## src/rtl/bcd_stopwatch.sv

```systemverilog
// Four-digit BCD stopwatch (SS.hh) with start/stop, lap freeze and clear keys.
// Keys are debounced levels; each acts once on its rising edge.
module bcd_stopwatch #(
  parameter int unsigned TICK_DIV = 500000
) (
  input  logic       clk,
  input  logic       rst_n,
  input  logic       key_ss,
  input  logic       key_lap,
  input  logic       key_clr,
  output logic [3:0] d0,
  output logic [3:0] d1,
  output logic [3:0] d2,
  output logic [3:0] d3,
  output logic       running,
  output logic       lap_active,
  output logic       ovf
);

  localparam int unsigned   PW         = $clog2(TICK_DIV);
  localparam logic [PW-1:0] PRESC_TERM = PW'(TICK_DIV - 1);

  typedef enum logic [1:0] {
    S_IDLE  = 2'd0,
    S_RUN   = 2'd1,
    S_PAUSE = 2'd2,
    S_LAP   = 2'd3
  } state_t;

  state_t          r_state;
  state_t          w_state_nxt;
  logic            r_ss_q;
  logic            r_lap_q;
  logic            r_clr_q;
  logic            r_armed;
  logic            w_req_ss;
  logic            w_req_lap;
  logic            w_req_clr;
  logic            w_snap_ld;
  logic            w_counting;
  logic            w_tick;
  logic            w_wrap;
  logic [PW-1:0]   r_presc;
  logic [15:0]     r_cnt;
  logic [15:0]     r_snap;
  logic            r_ovf;
  logic [15:0]     w_disp;

  // Increment a {c3,c2,c1,c0} BCD count; c3 wraps at 5, the rest at 9.
  // Using >= keeps any out-of-range digit from propagating.
  function automatic logic [15:0] bcd_inc(input logic [15:0] c);
    logic [15:0] n;
    logic        carry;
    logic [3:0]  lim;
    n     = c;
    carry = 1'b1;
    for (int i = 0; i < 4; i++) begin
      lim = (i == 3) ? 4'd5 : 4'd9;
      if (carry) begin
        if (c[i*4 +: 4] >= lim) begin
          n[i*4 +: 4] = 4'd0;
        end else begin
          n[i*4 +: 4] = c[i*4 +: 4] + 4'd1;
          carry       = 1'b0;
        end
      end
    end
    return n;
  endfunction

  // r_armed suppresses requests on the first edge after reset so a key held
  // through reset release is seen as already pressed.
  always_ff @(posedge clk or negedge rst_n) begin
    if (!rst_n) begin
      r_ss_q  <= 1'b0;
      r_lap_q <= 1'b0;
      r_clr_q <= 1'b0;
      r_armed <= 1'b0;
    end else begin
      r_ss_q  <= key_ss;
      r_lap_q <= key_lap;
      r_clr_q <= key_clr;
      r_armed <= 1'b1;
    end
  end

  // Priority clr > ss > lap; losers are dropped.
  assign w_req_clr = r_armed & key_clr & ~r_clr_q;
  assign w_req_ss  = r_armed & key_ss  & ~r_ss_q  & ~w_req_clr;
  assign w_req_lap = r_armed & key_lap & ~r_lap_q & ~w_req_clr & ~w_req_ss;

  assign w_counting = (r_state == S_RUN) || (r_state == S_LAP);
  assign w_tick     = w_counting && (r_presc == PRESC_TERM);
  assign w_wrap     = (r_cnt == 16'h5999);

  always_ff @(posedge clk or negedge rst_n) begin
    if (!rst_n) begin
      r_state <= S_IDLE;
    end else begin
      r_state <= w_state_nxt;
    end
  end

  always_comb begin
    w_state_nxt = r_state;
    w_snap_ld   = 1'b0;
    if (w_req_clr) begin
      w_state_nxt = S_IDLE;
    end else begin
      case (r_state)
        S_IDLE: begin
          if (w_req_ss) w_state_nxt = S_RUN;
        end
        S_RUN: begin
          if (w_req_ss) begin
            w_state_nxt = S_PAUSE;
          end else if (w_req_lap) begin
            w_state_nxt = S_LAP;
            w_snap_ld   = 1'b1;
          end
        end
        S_LAP: begin
          if (w_req_ss) begin
            w_state_nxt = S_PAUSE;
          end else if (w_req_lap) begin
            w_state_nxt = S_RUN;
          end
        end
        S_PAUSE: begin
          if (w_req_ss) w_state_nxt = S_RUN;
        end
        default: w_state_nxt = S_IDLE;
      endcase
    end
  end

  // Prescaler and count follow the current state, so a tick on the edge
  // that enters PAUSE still lands, while one on a clear edge is lost.
  always_ff @(posedge clk or negedge rst_n) begin
    if (!rst_n) begin
      r_presc <= '0;
      r_cnt   <= 16'h0000;
      r_snap  <= 16'h0000;
      r_ovf   <= 1'b0;
    end else begin
      r_ovf <= w_tick & w_wrap & ~w_req_clr;
      if (w_req_clr || (r_state == S_IDLE)) begin
        r_presc <= '0;
        r_cnt   <= 16'h0000;
      end else if (w_counting) begin
        r_presc <= w_tick ? '0 : (r_presc + PW'(1));
        if (w_tick) r_cnt <= bcd_inc(r_cnt);
      end
      if (w_req_clr) begin
        r_snap <= 16'h0000;
      end else if (w_snap_ld) begin
        r_snap <= r_cnt;
      end
    end
  end

  assign w_disp     = (r_state == S_LAP) ? r_snap : r_cnt;
  assign d0         = w_disp[3:0];
  assign d1         = w_disp[7:4];
  assign d2         = w_disp[11:8];
  assign d3         = w_disp[15:12];
  assign running    = w_counting;
  assign lap_active = (r_state == S_LAP);
  assign ovf        = r_ovf;

endmodule

```

## config.mk

```make
export PLATFORM = ihp-sg13g2
export DESIGN_NAME = bcd_stopwatch
export DESIGN_NICKNAME = d
export VERILOG_FILES = /design/src/rtl/bcd_stopwatch.sv
export SDC_FILE = /design/constraint.sdc
export NUM_CORES = 1
export LEC_CHECK = 0
export BUFFER_PORTS_ARGS = -buffer_cell sg13g2_buf_2
export CAP_MARGIN = 0
export CORE_MARGIN = 20
export CORE_UTILIZATION = 54
export CTS_CLUSTER_SIZE = 8
export DETAILED_ROUTE_END_ITERATION = 12
export PLACE_DENSITY = 0.74
export SLEW_MARGIN = 40
export SYNTH_ARGS = -nofsm -noshare
export SYNTH_HDL_FRONTEND = slang
export SYNTH_SLANG_ARGS = --single-unit
```

## constraint.sdc

```tcl
create_clock -name clk -period 1.7 [get_ports clk]
set_clock_uncertainty 0.15 [all_clocks]
set_input_delay 0.51 -clock clk [delete_from_list [all_inputs] [get_ports clk]]
set_output_delay 0.51 -clock clk [all_outputs]
set_load 0.02 [all_outputs]
```

==> results.sh, run 1 <==
export IMPL_period_needed_ns=1.60
export IMPL_synth_largest_area_cell="dfrbpq_1"
export IMPL_power_density_nw_per_um2=578
export IMPL_top_usage_layer="Metal2"
export IMPL_drv_fanout=0
export IMPL_yosys_top_cells_area="dfrbpq_1 (50%), o21ai_1 (9.7%), nand2_1 (7.9%)"
export IMPL_avgRoutedWirePerCell_um=23.2
export IMPL_grt_pass1_wl_um=15400
export IMPL_routed_wl_um=9450
export IMPL_hpwl_um=7320
export IMPL_avgViaCountPerCell=6.43
export IMPL_rsz0062_at_grt="no"
export IMPL_io_pins=24
export IMPL_end_kind="output pin"
export IMPL_worst_hold_path_type="reg -> reg"
export IMPL_max_slew_margin_pct=88.3
export IMPL_die_area_um2=19700
export IMPL_overflow=0
export IMPL_clk_pin_slew_ns=0.05
export IMPL_antenna_found_initial=0
export IMPL_path_buf_inv=2
export IMPL_path_cells="nand2_2 -> buf_4 -> mux2_1 -> buf_2"
export IMPL_peakVddDrop_mv=6.37
export IMPL_grt_max_degree=9
export IMPL_postCtsHoldBufs=0
export IMPL_grt_metal4_usage_pct=0
export IMPL_finalNetCount=414
export IMPL_synth_cells=344
export IMPL_p_leak_nw=234
export IMPL_chipHeight_um=140
export IMPL_synth_top_cell_area_share_pct=50.5
export IMPL_slew_violations=0
export IMPL_fillerInstances=503
export IMPL_seq_area_um2=2750
export IMPL_clock_sinks=56
export IMPL_synth_cell_types=28
export IMPL_die_width_um=140
export IMPL_hold_viol=0
export IMPL_core_area_um2=9430
export IMPL_ys_warnings_count=1
export IMPL_drt_initial_drc_count=91
export IMPL_crit_type="reg -> out"
export IMPL_max_stage_delay_ns=0.24
export IMPL_fmax_mhz=625
export IMPL_cp_start_kind="flip-flop"
export IMPL_holdWs_ns=0.153
export IMPL_critPathSlowestCell="dfrbpq_2"
export IMPL_setup_viol=0
export IMPL_postRouteAntennaNets=0
export IMPL_use_metal2_pct=16.0
export IMPL_drc=0
export IMPL_insertion_delay_ns=0.23
export IMPL_area_growth_pct=11.2
export IMPL_avgSynthCellArea_um2=15.8
export IMPL_clk_path_buf_depth=2
export IMPL_globalplace_congestion=0.482
export IMPL_start_util_pct=57.6
export IMPL_worstPathRequired_ns=1.04
export IMPL_cts_tree="done"
export IMPL_port_buffers=22
export IMPL_antenna_cells=0
export IMPL_track_usage_pct=6.73
export IMPL_synthFlopType="dfrbpq_1"
export IMPL_drtPass1Iterations=4
export IMPL_status="complete, no violations"
export IMPL_cts_buffers=9
export IMPL_finalCritPeriodShare_pct=94.2
export IMPL_use_metal3_pct=11.4
export IMPL_max_cap_violations=0
export IMPL_worstMarginPinSlew_ns=0.293
export IMPL_critPathTopFamily="flip-flops"
export IMPL_drive_gt1_share_pct=11.3
export IMPL_vias=2615
export IMPL_grt_pass1_vias=2630
export IMPL_synth_seq_cells=56
export IMPL_critPathMaxFanout=8
export IMPL_power_mw=3.50
export IMPL_synth_area_um2=5440
export IMPL_syn_nets=349
export IMPL_cts_htree_levels=3
export IMPL_multi_input_area_um2=2480
export IMPL_rows=25
export IMPL_critical_path_arrival_ns=0.94
export IMPL_ys_seq_area_share_pct=50.5
export IMPL_root_buffer="buf_4"
export IMPL_taps=0
-- power by group --
part | switching, mW | internal, mW
combinational | 0.530 | 0.383
sequential | 0.132 | 1.99
clock | 0.263 | 0.195
-- logic make-up after synthesis --
kind of cell	count (synthesis)	synth area share [%]
other cells	2	0.267
buf+inv	31	3.70
simple gates	145	23.8
flops	56	50.5
mux	16	5.34
compound gates	92	15.9
xor+xnor	2	0.534
-- synthesized netlist by cell type, types with 3 or more instances --
cell / count
a21o_1: 4
a21oi_1: 27
a221oi_1: 3
and2_1: 8
and4_1: 4
buf_1: 18
dfrbpq_1: 56
inv_1: 13
mux2_1: 16
nand2_1: 59
nand2b_1: 7
nand3_1: 12
nand3b_1: 5
nand4_1: 8
nor2_1: 14
nor2b_1: 4
nor3_1: 8
nor4_1: 5
o21ai_1: 58
or3_1: 4
-- final timing paths --
check / from / end / slack [ns] / depth (start not counted)
worst max-delay path: r_state[0] / d1[2] / 0.1 / 4
worst min-delay path: r_snap[0] / r_snap[0] / 0.15 / 2
worst max register to register: r_presc[0] / r_cnt[11] / 0.14 / 8
worst min register to register: r_snap[0] / r_snap[0] / 0.15 / 2
max in group asynchronous: rst_n / r_presc[14] / 0.71 / 3
min in group asynchronous: rst_n / r_snap[9] / 0.36 / 1
-- cells in the final DEF, fill, tap and decap left out, types with 7 or more instances in the layout --
cell      count
nand2_1      58
o21ai_1      58
dfrbpq_1     54
buf_1        39
buf_2        29
a21oi_1      27
mux2_1       16
nor2_1       14
inv_1        13
buf_4        13
nand3_1      12
nand4_1       8
and2_1        8
nor3_1        8
nand2b_1      7
-- worst reg2reg max path, stage by stage, from the launching register on --
cell and delay (ns):
dfrbpq_1 0.22, and4_1 0.18, nand3_1 0.15, nor4_2 0.16
buf_2 0.15, o21ai_1 0.13, buf_1 0.10, o21ai_1 0.09
and2_1 0.10
-- per-layer routing --
layer   share of wire [%]  wire (um)
Metal5                  0          0
Metal4                2.2        210
Metal3                 48       4510
Metal2                 50       4720
-- state kept, by name (all words and copies together), names as in the netlist --
| name | flops |
|---|---|
| r_presc | 19 |
| ovf | 1 |
| r_lap_q | 1 |
| r_state | 2 |
| r_cnt | 15 |
| r_clr_q | 1 |
| r_ss_q | 1 |
| r_armed | 1 |
| r_snap | 15 |
-- area by class of cell --
cell class              count  area share (%)
repair buffers             72            9.99
inverters                  13            1.17
tie cells                   2           0.240
flip-flops and latches     56            45.4
clock buffers               9            2.16
multi-input cells         255            41.0
-- metrics by stage --
step / cells / utilization, % / area [um2] / worst slack (ns) / TNS (ns)
after floorplan: 344 / - / 5440 / 0.0370 / 0
after global placement: 396 / 62.4 / 5890 / 0.0272 / 0
after detailed placement: 396 / 62.4 / 5890 / -0.0450 / -0.0861
after CTS: 405 / 63.8 / 6020 / 0.0323 / 0
after global routing: 407 / 64.1 / 6050 / 0.00195 / 0
final: 407 / 64.1 / 6050 / 0.0987 / 0
-- repair_timing --
action / 4_1_cts / 5_1_grt
gates resized for setup: 3 / 2
endpoints found under the setup margin: 14 / 10
setup buffers: 0 / 2
pin swaps: 0 / 2
Power figures use the tool's default switching activity.
==> run 2: changes to the inputs <==
--- a/config.mk
+++ b/config.mk
@@ -8,10 +8,10 @@
 export BUFFER_PORTS_ARGS = -buffer_cell sg13g2_buf_2
 export CAP_MARGIN = 0
 export CORE_MARGIN = 20
-export CORE_UTILIZATION = 54
+export CORE_UTILIZATION = 59
 export CTS_CLUSTER_SIZE = 8
 export DETAILED_ROUTE_END_ITERATION = 12
-export PLACE_DENSITY = 0.74
+export PLACE_DENSITY = 0.77
 export SLEW_MARGIN = 40
 export SYNTH_ARGS = -nofsm -noshare
 export SYNTH_HDL_FRONTEND = slang
==> constraint.sdc (replaced) <==
create_clock -name clk -period 1.51 [get_ports clk]
set_clock_uncertainty 0.15 [all_clocks]
set_input_delay 0.453 -clock clk [delete_from_list [all_inputs] [get_ports clk]]
set_output_delay 0.453 -clock clk [all_outputs]
set_load 0.02 [all_outputs]
==> run 2 against run 1 <==
  * Global-route usage grew 1.3 points
  * Largest power group unchanged
  * Final cell count rose by 7.9%
  * Flip-flop and latch count stayed put
  * Non-clock buffer count up 25
  * Design area is 7.2% higher
  * Count of clock-buffer cells in the layout increased by 7
  * Power is 21% higher
  * First-iteration DRC count up 100%
  * Combinational power up 40%
  * Clock power up 33%
  * Via count up 3.7%
  * Sequential share of layout area is 3.0 points lower
  * The run now ends with setup timing unresolved
==> results.sh, run 2 (synthesis gave the netlist of run 1 again) <==
export IMPL_status="complete, but fails checks"
export IMPL_violations="setup timing"
export IMPL_period_needed_ns=1.53
export IMPL_clk_pin_slew_ns=0.05
export IMPL_routed_wl_um=10200
export IMPL_dp_cells=415
export IMPL_area_growth_pct=19.3
export IMPL_postCtsHoldBufs=0
export IMPL_globalplace_congestion=0.467
export IMPL_port_buffers=22
export IMPL_fillerInstances=387
export IMPL_fmax_mhz=652
export IMPL_postRouteAntennaNets=0
export IMPL_vias=2713
export IMPL_insertion_delay_ns=0.24
export IMPL_largest_reg_flops=19
export IMPL_multi_input_area_um2=2500
export IMPL_worstMarginPinSlew_ns=0.270
export IMPL_antenna_found_initial=0
export IMPL_grt_pass1_wl_um=16800
export IMPL_power_mw=4.23
export IMPL_worst_hold_path_type="reg -> reg"
export IMPL_fin_util_pct=74.8
export IMPL_p_leak_nw=174
export IMPL_max_cap_violations=0
export IMPL_drc=0
export IMPL_peakVddDrop_mv=5.53
export IMPL_drt_initial_drc_count=185
export IMPL_cts_tree="done"
export IMPL_antenna_cells=0
export IMPL_seq_area_um2=2750
export IMPL_slew_violations=0
export IMPL_root_buffer="buf_4"
export IMPL_setup_ws_ns=-0.0231
export IMPL_power_density_nw_per_um2=652
export IMPL_finalNetCount=439
export IMPL_layout_common_cells="nand2_1 (58), o21ai_1 (58), buf_1 (54)"
export IMPL_cp_start_kind="flip-flop"
export IMPL_avgViaCountPerCell=6.18
export IMPL_overflow=0
export IMPL_crit_type="reg -> out"
export IMPL_clock_sinks=56
export IMPL_avgRoutedWirePerCell_um=23.1
export IMPL_grt_pass1_vias=2726
export IMPL_finalCritPeriodShare_pct=102
export IMPL_max_slew_margin_pct=89.2
export IMPL_drive_gt1_share_pct=15.5
export IMPL_critPathMaxFanout=8
export IMPL_taps=0
export IMPL_die_width_um=136
export IMPL_end_kind="output pin"
export IMPL_io_pins=24
export IMPL_setup_viol=5
export IMPL_drv_fanout=0
export IMPL_clk_path_buf_depth=2
export IMPL_cts_htree_levels=3
export IMPL_chipHeight_um=136
export IMPL_critical_path_arrival_ns=0.93
export IMPL_regMostFlops="r_presc"
export IMPL_setup_tns_final_ns=-0.0722
export IMPL_start_util_pct=62.7
export IMPL_die_area_um2=18500
export IMPL_worstPathRequired_ns=0.91
export IMPL_cts_buffers=9
export IMPL_reg_top3="r_presc: 19 flops, r_cnt: 15 flops, r_snap: 15 flops"
export IMPL_rsz0062_at_grt="yes"
export IMPL_core_area_um2=8670
export IMPL_rows=24
export IMPL_fin_cells=439
export IMPL_hpwl_um=7530
export IMPL_drtPass1Iterations=4
export IMPL_track_usage_pct=8.02
export IMPL_hold_viol=0
export IMPL_grt_max_degree=9
export IMPL_holdWs_ns=0.152
run 2: cell types whose count changed in the layout (fill, tap and decap cells not counted), sizes merged:
cell and change:
buf +32
run 2: worst paths after layout:
check                                 from          end  slack [ns]  cells after the start
worst max register to register  r_state[0]    r_cnt[14]        0.03                      8
worst min-delay path            r_snap[13]   r_snap[13]        0.15                      2
worst max-delay path            r_state[0]        d2[1]       -0.02                      4
max in group asynchronous            rst_n  r_presc[11]        0.62                      3
min in group asynchronous            rst_n   r_snap[11]        0.31                      1
worst min register to register  r_snap[13]   r_snap[13]        0.15                      2
run 2: worst max-delay path, cell delays in order (launching register included):
cell      delay (ns)
dfrbpq_2        0.21
nand2_2         0.10
buf_8           0.12
mux2_1          0.17
buf_8           0.10
run 2: area by class of cell:
| cell class | instances | area share, % |
|---|---|---|
| clock buffer | 16 | 2.80 |
| inverter | 13 | 1.09 |
| multi-input combinational | 255 | 38.5 |
| sequential | 56 | 42.4 |
| tie | 2 | 0.224 |
| timing repair buffer | 97 | 14.9 |
run 2: routing by layer:
| metal | global-route usage [%] | routed length [um] | share of wire [%] |
|---|---|---|---|
| Metal2 | 21.8 | 5720 | 56 |
| Metal4 | 0.284 | 432 | 4.3 |
| Metal3 | 11.4 | 4010 | 39 |
| Metal5 | 0 | 2 | 0.020 |
run 2: power breakdown:
group,total [mW],internal (mW),switching (mW)
clock network,0.608,0.272,0.336
registers,2.34,2.24,0.0937
logic,1.28,0.572,0.709
run 2: metrics by stage:
stage | worst slack, ns | area, um2
floorplan | -0.0239 | 5460
global placement | -0.0677 | 6140
detailed placement | -0.118 | 6140
CTS | -0.0206 | 6420
global route | -0.0868 | 6480
finish | -0.0231 | 6480
run 2: what timing repair did:
item                                    CTS  global route
endpoints found under the setup margin   17            40
gates resized for setup                  10             8
pin swaps                                 2             4
setup buffers                             5             3
==> run 3: changes to the inputs <==
--- a/config.mk
+++ b/config.mk
@@ -8,10 +8,10 @@
 export BUFFER_PORTS_ARGS = -buffer_cell sg13g2_buf_2
 export CAP_MARGIN = 0
 export CORE_MARGIN = 20
-export CORE_UTILIZATION = 59
+export CORE_UTILIZATION = 30
 export CTS_CLUSTER_SIZE = 8
 export DETAILED_ROUTE_END_ITERATION = 12
-export PLACE_DENSITY = 0.77
+export PLACE_DENSITY = 0.42
 export SLEW_MARGIN = 40
 export SYNTH_ARGS = -nofsm -noshare
 export SYNTH_HDL_FRONTEND = slang
==> run 3 against run 2 <==
  * The flow still finishes with violations (setup timing)
  * Count of clock-buffer cells in the layout shrank 1
  * Global-route usage down 3.0 points
  * First-iteration DRC count decreased by 59%
  * Die area is 65% higher
  * Non-clock buffer count grew 20
  * Design area increased by 3.5%
  * Critical path depth unchanged
  * Highest routed layer is now Metal4
==> results.sh, run 3 (synthesis gave the netlist of run 1 again) <==
export IMPL_power_mw=4.33
export IMPL_cts_buffers=9
export IMPL_area_growth_pct=23.5
export IMPL_routed_wl_um=10900
export IMPL_die_width_um=175
export IMPL_avgViaCountPerCell=5.84
export IMPL_rows=34
export IMPL_end_kind="output pin"
export IMPL_core_area_um2=17300
export IMPL_critical_path_arrival_ns=0.91
export IMPL_critPathMaxFanout=3
export IMPL_status="complete, but fails checks"
export IMPL_holdWs_ns=0.151
export IMPL_slew_violations=0
export IMPL_fin_util_pct=38.9
export IMPL_worst_hold_path_type="in -> reg"
export IMPL_wl_metal2_um=5610
export IMPL_insertion_delay_ns=0.25
export IMPL_fmax_mhz=661
export IMPL_grt_pass1_vias=2851
export IMPL_dr_wl_metal4_um=69
export IMPL_cts_htree_levels=3
export IMPL_drt_initial_drc_count=76
export IMPL_setup_ws_ns=-0.00241
export IMPL_antenna_cells=0
export IMPL_overflow=0
export IMPL_postRouteAntennaNets=0
export IMPL_peakVddDrop_mv=10.8
export IMPL_track_usage_pct=4.99
export IMPL_avgRoutedWirePerCell_um=23.8
export IMPL_setup_viol=3
export IMPL_drc=0
export IMPL_rr_worst_depth=9
export IMPL_p_leak_nw=683
export IMPL_start_util_pct=31.5
export IMPL_drtPass1Iterations=4
export IMPL_whs_path_depth=1
export IMPL_drive_gt1_share_pct=18.3
export IMPL_io_pins=24
export IMPL_cts_tree="done"
export IMPL_rsz0062_at_grt="yes"
export IMPL_dp_slack_ns=-0.130
export IMPL_layout_common_cells="buf_1 (62), o21ai_1 (58), nand2_1 (57)"
export IMPL_taps=0
export IMPL_fillerInstances=1138
export IMPL_finalCritPeriodShare_pct=100
export IMPL_vias=2675
export IMPL_regMostFlops="r_presc"
export IMPL_cp_start_kind="flip-flop"
export IMPL_hold_viol=0
export IMPL_top_layer="Metal4"
export IMPL_root_buffer="buf_4"
export IMPL_max_cap_violations=0
export IMPL_antenna_found_initial=0
export IMPL_grt_max_degree=9
export IMPL_finalNetCount=459
export IMPL_postCtsHoldBufs=0
export IMPL_metal3WireLength_um=5200
export IMPL_drv_fanout=0
export IMPL_globalplace_congestion=0.473
export IMPL_crit_type="reg -> out"
export IMPL_power_density_nw_per_um2=646
export IMPL_max_slew_margin_pct=89.5
export IMPL_die_area_um2=30500
export IMPL_port_buffers=22
export IMPL_chipHeight_um=175
export IMPL_worstPathRequired_ns=0.91
export IMPL_violations="setup timing"
export IMPL_largest_reg_flops=19
export IMPL_period_needed_ns=1.51
export IMPL_layout_commonest_cell="buf_1"
export IMPL_hpwl_um=8450
export IMPL_worstMarginPinSlew_ns=0.262
export IMPL_setup_tns_final_ns=-0.00368
export IMPL_clk_path_buf_depth=2
export IMPL_clk_pin_slew_ns=0.05
export IMPL_grt_pass1_wl_um=17600
export IMPL_clock_sinks=56
export IMPL_reg_top3="r_presc: 19 flops, r_cnt: 15 flops, r_snap: 15 flops"
[run 3: cell count changes in the layout (fill, tap and decap cells not counted), sizes merged]
cell	change
buf	+19
[run 3: final timing paths]
check,slack (ns),startpoint,endpoint
setup / recovery,-0.002,r_state[1],d1[0]
hold / removal,0.15,key_lap,r_lap_q
setup reg to reg,0.05,r_presc[13],r_cnt[1]
hold reg to reg,0.15,r_snap[12],r_snap[12]
max in group asynchronous,0.60,rst_n,r_snap[12]
min in group asynchronous,0.37,rst_n,r_cnt[9]
[run 3: area by class of cell]
class / instances / area (um2) / share of cell area, %
flip-flops and latches: 56 / 2750 / 41.0
inverters: 13 / 70.8 / 1.05
repair buffers: 117 / 1180 / 17.5
tie cells: 2 / 14.5 / 0.216
clock buffers: 15 / 174 / 2.60
multi-input cells: 255 / 2520 / 37.6
[run 3: critical path: stages (launching register included)]
cell and delay, ns:
dfrbpq_2 0.20, nand2_2 0.10, buf_2 0.13, mux2_1 0.14
buf_2 0.10
[run 3: power breakdown]
group | switching (mW) | total, mW | internal [mW]
logic | 0.727 | 1.40 | 0.672
registers | 0.0852 | 2.33 | 2.24
clock network | 0.338 | 0.604 | 0.265
[run 3: repair_timing]
action                                  4_1_cts  5_1_grt
endpoints found under the setup margin       20       38
gates resized for setup                       8       19
pin swaps                                     2       14
setup buffers                                 2        7
[run 3: per-stage QoR]
step | cells | area (um2)
floorplan | 344 | 5460
global placement | 434 | 6290
detailed placement | 434 | 6290
CTS | 451 | 6540
global route | 458 | 6710
finish | 458 | 6710
[run 3: layer usage]
| metal | vias up | GRT usage, % |
|---|---|---|
| Metal5 | - | 0 |
| Metal4 | 0 | 0 |
| Metal3 | 14 | 8.68 |
| Metal2 | 1187 | 11.6 |
| Metal1 | 1474 | - |
